==> config.mk <==
export PLATFORM = ihp-sg13g2
export DESIGN_NAME = dram_arb
export DESIGN_NICKNAME = d
export VERILOG_FILES = /design/src/rtl/dram_arb.sv
export SDC_FILE = /design/constraint.sdc
export NUM_CORES = 2
export LEC_CHECK = 0
export BUFFER_PORTS_ARGS = -buffer_cell sg13g2_buf_2
export CAP_MARGIN = 20
export CORE_MARGIN = 20
export CORE_UTILIZATION = 36
export DETAILED_ROUTE_END_ITERATION = 10
export MAX_ROUTING_LAYER = Metal4
export SYNTH_ARGS = -nofsm -noshare
export SYNTH_HDL_FRONTEND = slang
export SYNTH_SLANG_ARGS = --single-unit
==> constraint.sdc <==
create_clock -name clk -period 16.45 [get_ports clk]
set_input_delay 2.4675 -clock clk [delete_from_list [all_inputs] [get_ports clk]]
set_output_delay 2.4675 -clock clk [all_outputs]
set_load 0.02 [all_outputs]
==> src/rtl/dram_arb.sv <==
`default_nettype none
// ============================================================================
// Module      : dram_arb
// Description : Two-reader / one-writer arbiter for the frame DRAM. It uses
//               round-robin read grants and stalls a same-address read behind
//               a write. Read returns are tagged back to their clients, and
//               out-of-range accesses set a sticky error flag.
// Revision    : 1.0 - initial release
// ============================================================================
module dram_arb #(
    parameter int AW     = 19,
    parameter int DW     = 8,
    parameter int RW     = 392,
    parameter int DEPTH  = 307200,
    parameter int RD_LAT = 1
) (
    input  logic          clk,
    input  logic          rst,
    input  logic          wr_req,
    input  logic [AW-1:0] wr_addr,
    input  logic [DW-1:0] wr_data,
    output logic          wr_gnt,
    input  logic          rd0_req,
    input  logic [AW-1:0] rd0_addr,
    output logic          rd0_gnt,
    output logic          rd0_valid,
    output logic [RW-1:0] rd0_data,
    input  logic          rd1_req,
    input  logic [AW-1:0] rd1_addr,
    output logic          rd1_gnt,
    output logic          rd1_valid,
    output logic [RW-1:0] rd1_data,
    output logic          ren,
    output logic [AW-1:0] raddr,
    output logic          wen,
    output logic [AW-1:0] waddr,
    output logic [DW-1:0] wdata,
    input  logic [RW-1:0] rdata,
    output logic          err
);

    localparam logic [AW:0] c_depth = (AW+1)'(DEPTH);

    logic              r_rr;
    logic [RD_LAT-1:0] r_tag_vld;
    logic [RD_LAT-1:0] r_tag_id;
    logic [RD_LAT-1:0] r_tag_oor;

    logic              w_both;
    logic              w_any;
    logic              w_sel;
    logic [AW-1:0]     w_win_addr;
    logic              w_win_inr;
    logic              w_wr_inr;
    logic              w_hazard;
    logic              w_rd_gnt;
    logic              w_tail_vld;
    logic              w_tail_id;
    logic              w_tail_oor;

    // Grants are suppressed while rst is high so traffic held through reset is ignored.
    always_comb begin
        w_both     = rd0_req & rd1_req;
        w_any      = (rd0_req | rd1_req) & ~rst;
        w_sel      = w_both ? r_rr : rd1_req;
        w_win_addr = w_sel ? rd1_addr : rd0_addr;
        w_win_inr  = ({1'b0, w_win_addr} < c_depth);
        w_wr_inr   = ({1'b0, wr_addr} < c_depth);
        w_hazard   = w_any & wr_req & w_wr_inr & (w_win_addr == wr_addr);
        w_rd_gnt   = w_any & ~w_hazard;

        rd0_gnt    = w_rd_gnt & ~w_sel;
        rd1_gnt    = w_rd_gnt & w_sel;
        ren        = w_rd_gnt & w_win_inr;
        raddr      = ren ? w_win_addr : '0;

        wr_gnt     = wr_req & ~rst;
        wen        = wr_gnt & w_wr_inr;
        waddr      = wen ? wr_addr : '0;
        wdata      = wen ? wr_data : '0;

        w_tail_vld = r_tag_vld[RD_LAT-1];
        w_tail_id  = r_tag_id[RD_LAT-1];
        w_tail_oor = r_tag_oor[RD_LAT-1];
    end

    // Tag pipeline: shifts toward the MSB, and the MSB lines up with rdata.
    always_ff @(posedge clk or posedge rst) begin
        if (rst) begin
            r_tag_vld <= '0;
            r_tag_id  <= '0;
            r_tag_oor <= '0;
        end else begin
            r_tag_vld <= RD_LAT'({r_tag_vld, w_rd_gnt});
            r_tag_id  <= RD_LAT'({r_tag_id, w_sel});
            r_tag_oor <= RD_LAT'({r_tag_oor, ~w_win_inr});
        end
    end

    always_ff @(posedge clk or posedge rst) begin
        if (rst) begin
            r_rr <= 1'b0;
            err  <= 1'b0;
        end else begin
            if (w_rd_gnt && w_both) begin
                r_rr <= ~r_rr;
            end
            if ((w_rd_gnt && !w_win_inr) || (wr_gnt && !w_wr_inr)) begin
                err <= 1'b1;
            end
        end
    end

    always_ff @(posedge clk or posedge rst) begin
        if (rst) begin
            rd0_valid <= 1'b0;
            rd1_valid <= 1'b0;
            rd0_data  <= '0;
            rd1_data  <= '0;
        end else begin
            rd0_valid <= w_tail_vld & ~w_tail_id;
            rd1_valid <= w_tail_vld & w_tail_id;
            if (w_tail_vld && !w_tail_id) begin
                rd0_data <= w_tail_oor ? '0 : rdata;
            end
            if (w_tail_vld && w_tail_id) begin
                rd1_data <= w_tail_oor ? '0 : rdata;
            end
        end
    end

endmodule
`default_nettype wire

# Word level (Yosys, flattened, before mapping)
# Cells that the tools add are included.
# word_totals
ff_bits	791
word_cells	47
input_bits	462
out_inout_bits	838
# op_classes
n_reduce_logical	9
n_mux	6
n_bitwise	20
n_eq_ne	1
n_lt_le_gt_ge	2
# ops
operator	n
2-to-1 mux 392 bit	1
2-to-1 mux 19 bit	3
< comparator 19 bit, second input constant	2
== test 19 bit	1
AND 1 bit	13
2-to-1 mux 8 bit	1
NOT 1 bit	6
logical AND 1 bit	5
logical NOT 1 bit	3
logical OR 1 bit	1
2-to-1 mux 1 bit	1
OR 1 bit	1

# Longest topological paths before layout
# depth
word_depth	9
mapped_depth	12
mapped_depth_nobuf	8

# Least setup slack after synthesis
# No wires, ideal clock.
# synth_path
path_kind	in2out
from	input port rst
to	output port raddr[11]
t_arrival_ns	14.949
path_slack_ns	-0.967
required_ns	13.982
path_buffers	3
path_stages	7
path_cell_list	buf_1 > inv_1 > o21ai_1 > buf_1 > a221oi_1 > buf_8 > and2_1
# synth_between
elab_chain_len	9
# synth_lines
item	line	text
from (decl)	18	input logic rst,
NOT 1 bit *	64	w_any = (rd0_req | rd1_req) & ~rst;
AND 1 bit *	64	
AND 1 bit (3 in a row)	69	w_hazard = w_any & wr_req & w_wr_inr & (w_win_addr == wr_addr);
NOT 1 bit	70	w_rd_gnt = w_any & ~w_hazard;
AND 1 bit *	70	
AND 1 bit *	74	ren = w_rd_gnt & w_win_inr;
named net ren	33	output logic ren,
2-to-1 mux 19 bit *	75	raddr = ren ? w_win_addr : '0;
to (decl)	34	output logic [AW-1:0] raddr,
# The timed path passes the listed nets; every way through them passes the cells marked *.

# Final worst setup path
# layout_path
from	input port rd0_req
to	output port raddr[10]
# layout_between
elab_chain_len	9
word_cells_on_any_way	14
cone_classes	order compare (1); eq/ne (1); mux (3); bitwise (9)
# layout_lines
item	line	text
from (decl)	23	input logic rd0_req,
parallel branches: the longest is 8 deep, another holds < comparator 19 bit	--	
2-to-1 mux 19 bit *	75	
# Every way passes the cells marked *.

==> flow_summary_export.csv <==
group,metric,value,unit
final_layout,finish.net_count,5284,
die,n_tap_cell,0,
drt,detail_route.wirelength,195200,µm
synth,post_synth_num_cell_types,36,
clock_tree,clkTransAtPathRegs,20,ps
synth,synth_seq_area_share,65.60,%
timing,final_hold_viol_count,0,
synth,yosys.area.top_type,"sg13g2_dfrbpq_1",
die,floorplan.rows,106,
drt,ant_nets,0,
placement,placedInstanceArea,72140,µm²
timing,timing.final.crit_period,6951,ps
timing,setup_total_negative_slack,0,ps
synth,synth.top_cell.area_share,65.60,%
timing,achievable-frequency,143.9,MHz
timing,worst_hold_slack,279.0,ps
final_layout,fin_util,48.11,%
power_and_ir_drop,irDropWorstVdd,1708,µV
critical_path,cp.arrival,4480,ps
die,floorplan.die.width,445.1,µm
synth,syn_nets,3663,
timing,max_fanout_violation_count,1,
critical_path,start_kind,"primary input",
timing,period_share,42.26,%
drt,num_vias,29815,
critical_path,worstPathRequired,13980,ps
critical_path,critPathKind,"in -> out",
synth,primary_flip_flop_cell_chosen_by_synthesis_mapping,"sg13g2_dfrbpq_1",
drt,detail_route.wl_per_cell,40.37,µm
drt,per_cell_via_count_in_the_routed_design,6.166,
synth,cell_area_after_synthesis,59070,µm²
critical_path,crit_fanout,8,
global_route,track_usage,16.61,%
synth,synth.most_common_cell,"sg13g2_nand2_1",
synth,synthCells,3201,
clock_tree,htree_num_levels,4,
synth,synth.cells.most_frequent,"804 x sg13g2_nand2_1, 802 x sg13g2_o21ai_1, 791 x sg13g2_dfrbpq_1",
synth,yosys_register_bits,791,
drt,first_pass_iters,5,
power_and_ir_drop,total_leakage_power,5837,nW
clock_tree,numCtsBuffers,116,
min_path,holdCritPathClass,"reg -> reg",
placement,place_inst,4704,
timing,setup_viol_count_final,0,
outcome,outcome,"finished with violations",
placement,port_buffers,1299,
final_layout,final_design_area_no_fill,78000,µm²
global_route,grt_overflow,0,
placement,finalWeightedCongestion,0.8449,
global_route,largest_net_degree_at_the_start_of_global_routing,17,
power_and_ir_drop,power.density_cell_area,79.62,nW/µm²
clock_tree,cts_hold_buffers,0,
final_layout,final_cell_count_no_fill,4835,
synth,yosys_warnings,1,
timing,slew_headroom,78.92,%
global_route,first_global_vias,30119,
global_route,grt_antenna_before_repair,1,
outcome,violated_checks,"max-fanout violations",
synth,synth_area_leaders,"sg13g2_dfrbpq_1 66%, sg13g2_o21ai_1 12%, sg13g2_nand2_1 9.9%",
die,io_pins,1300,
die,effective_utilization_at_floorplan,36.43,%
timing,fin_skew,12.85,ps
die,design.die.area,198100,µm²
timing,report.final.slew_viol_count,0,
final_layout,syn_to_final_growth,32.06,%
timing,tightestPinTransition,528.5,ps
clock_tree,clock-sinks,791,
synth,syn-mean-instance-area,18.45,µm²
clock_tree,cts_tree,"built",
clock_tree,worst_skew_pair.late_latency,360,ps
timing,rsz0062_at_grt,"false",
drt,drt_drc_violations_left,0,
critical_path,crit_path_end_kind,"primary output",
final_layout,drive_above_1_share,29.75,%
global_route,grt_first_pass_wirelength,264000,µm
clock_tree,ctsResizeCount,0,
placement,post-dp-hpwl,166800,µm
flow_run,max_cap_viol_count,0,
die,coreArea,162100,µm²
clock_tree,cts-root-to-sink-buffers,3,
die,chip_height,445.1,µm
drt,detail_route.iter0.violations,2069,
clock_tree,cts_root_buf,"sg13g2_buf_16",
clock_tree,cts.repair_timing.setup_buffer_count,0,
==> sequential cells by signal, indices dropped and copies added (netlist names) <==
signal and cells:
err 1, r_rr 1, r_tag_id 1, r_tag_oor 1, r_tag_vld 1, rd0_data 392, rd0_valid 1, rd1_data 392
rd1_valid 1
==> final cells by class <==
cell class / count / area [µm²]
Timing Repair Buffer: 1746 / 15030
Clock buffer: 129 / 5851
Sequential cell: 791 / 38750
Multi-Input combinational cell: 2142 / 18210
Inverter: 25 / 152.4
Fill cell: 9289 / 84130
Antenna cell: 1 / 5.443
Clock inverter: 1 / 5.443
==> critical path, stage by stage <==
cell	delay [ps]
sg13g2_buf_2	70
sg13g2_nand2b_2	70
sg13g2_nand2_2	160
sg13g2_inv_8	60
sg13g2_buf_1	190
sg13g2_mux2_2	240
sg13g2_xor2_1	130
sg13g2_nor4_2	80
sg13g2_a221oi_1	450
sg13g2_buf_1	250
sg13g2_and2_1	170
sg13g2_buf_2	130
==> power by group <==
| part | internal [mW] | switching, mW |
|---|---|---|
| Clock | 1.14 | 0.584 |
| Sequential | 3.16 | 0.171 |
| Combinational | 0.403 | 0.745 |
==> cell families after synthesis <==
kind of cell,after synthesis,synth area share [%]
and+or+nand+nor,1298,17.59
buffers and inverters,268,3.566
muxes,7,0.2212
AOI/OAI and AO/OA,827,12.77
DFF,791,65.60
xor gates and xnor gates,10,0.2457
==> cell usage in the layout (no fill, tap or decap), types with 2 or more instances in the layout <==
cell,n
sg13g2_mux2_1,5
sg13g2_or4_1,3
sg13g2_nand2_1,804
sg13g2_a21oi_1,11
sg13g2_nor4_2,2
sg13g2_nor3_1,5
sg13g2_a22oi_1,9
sg13g2_buf_2,1299
sg13g2_nor2b_1,4
sg13g2_dfrbpq_1,791
sg13g2_xnor2_1,7
sg13g2_and3_1,4
sg13g2_nand3_1,15
sg13g2_xor2_1,3
sg13g2_nand2b_1,399
sg13g2_buf_16,129
sg13g2_a221oi_1,3
sg13g2_nand4_1,4
sg13g2_buf_1,447
sg13g2_and2_1,40
sg13g2_nor2_1,10
sg13g2_a21o_1,2
sg13g2_and4_1,2
sg13g2_inv_1,23
sg13g2_o21ai_1,802
sg13g2_inv_2,2
sg13g2_mux2_2,2
==> through the flow <==
stage / power [mW] / worst slack [ps]
after global routing: 6.384 / 9440
after floorplan: 3.932 / 4816
final: 6.210 / 9499
after global placement: 4.483 / 9612
after detailed placement: 4.498 / 9594
after CTS: 6.210 / 9586
==> routing by layer <==
metal | wire length, µm | vias up | track usage (%)
Metal1 | - | 14421 | -
Metal2 | 98220 | 14547 | 28.46
Metal3 | 89660 | 847 | 20.08
Metal4 | 7321 | 0 | 0.4715
Metal5 | 0 | - | -
==> worst paths after layout <==
check,depth (start not counted),to,slack [ps],startpoint
setup / recovery,12,raddr[10],9500,rd0_req
hold / removal,2,rd1_data[290]$_DFFE_PP0P_,280,rd1_data[290]$_DFFE_PP0P_
setup reg to reg,14,rd0_data[279]$_DFFE_PP0P_,13900,r_tag_id$_DFF_PP0_
hold reg to reg,2,rd1_data[290]$_DFFE_PP0P_,280,rd1_data[290]$_DFFE_PP0P_
max in group asynchronous,11,rd1_data[359]$_DFFE_PP0P_,11750,rst
min in group asynchronous,3,r_rr$_DFFE_PP0P_,2650,rst
(Power assumes the default switching activity.)
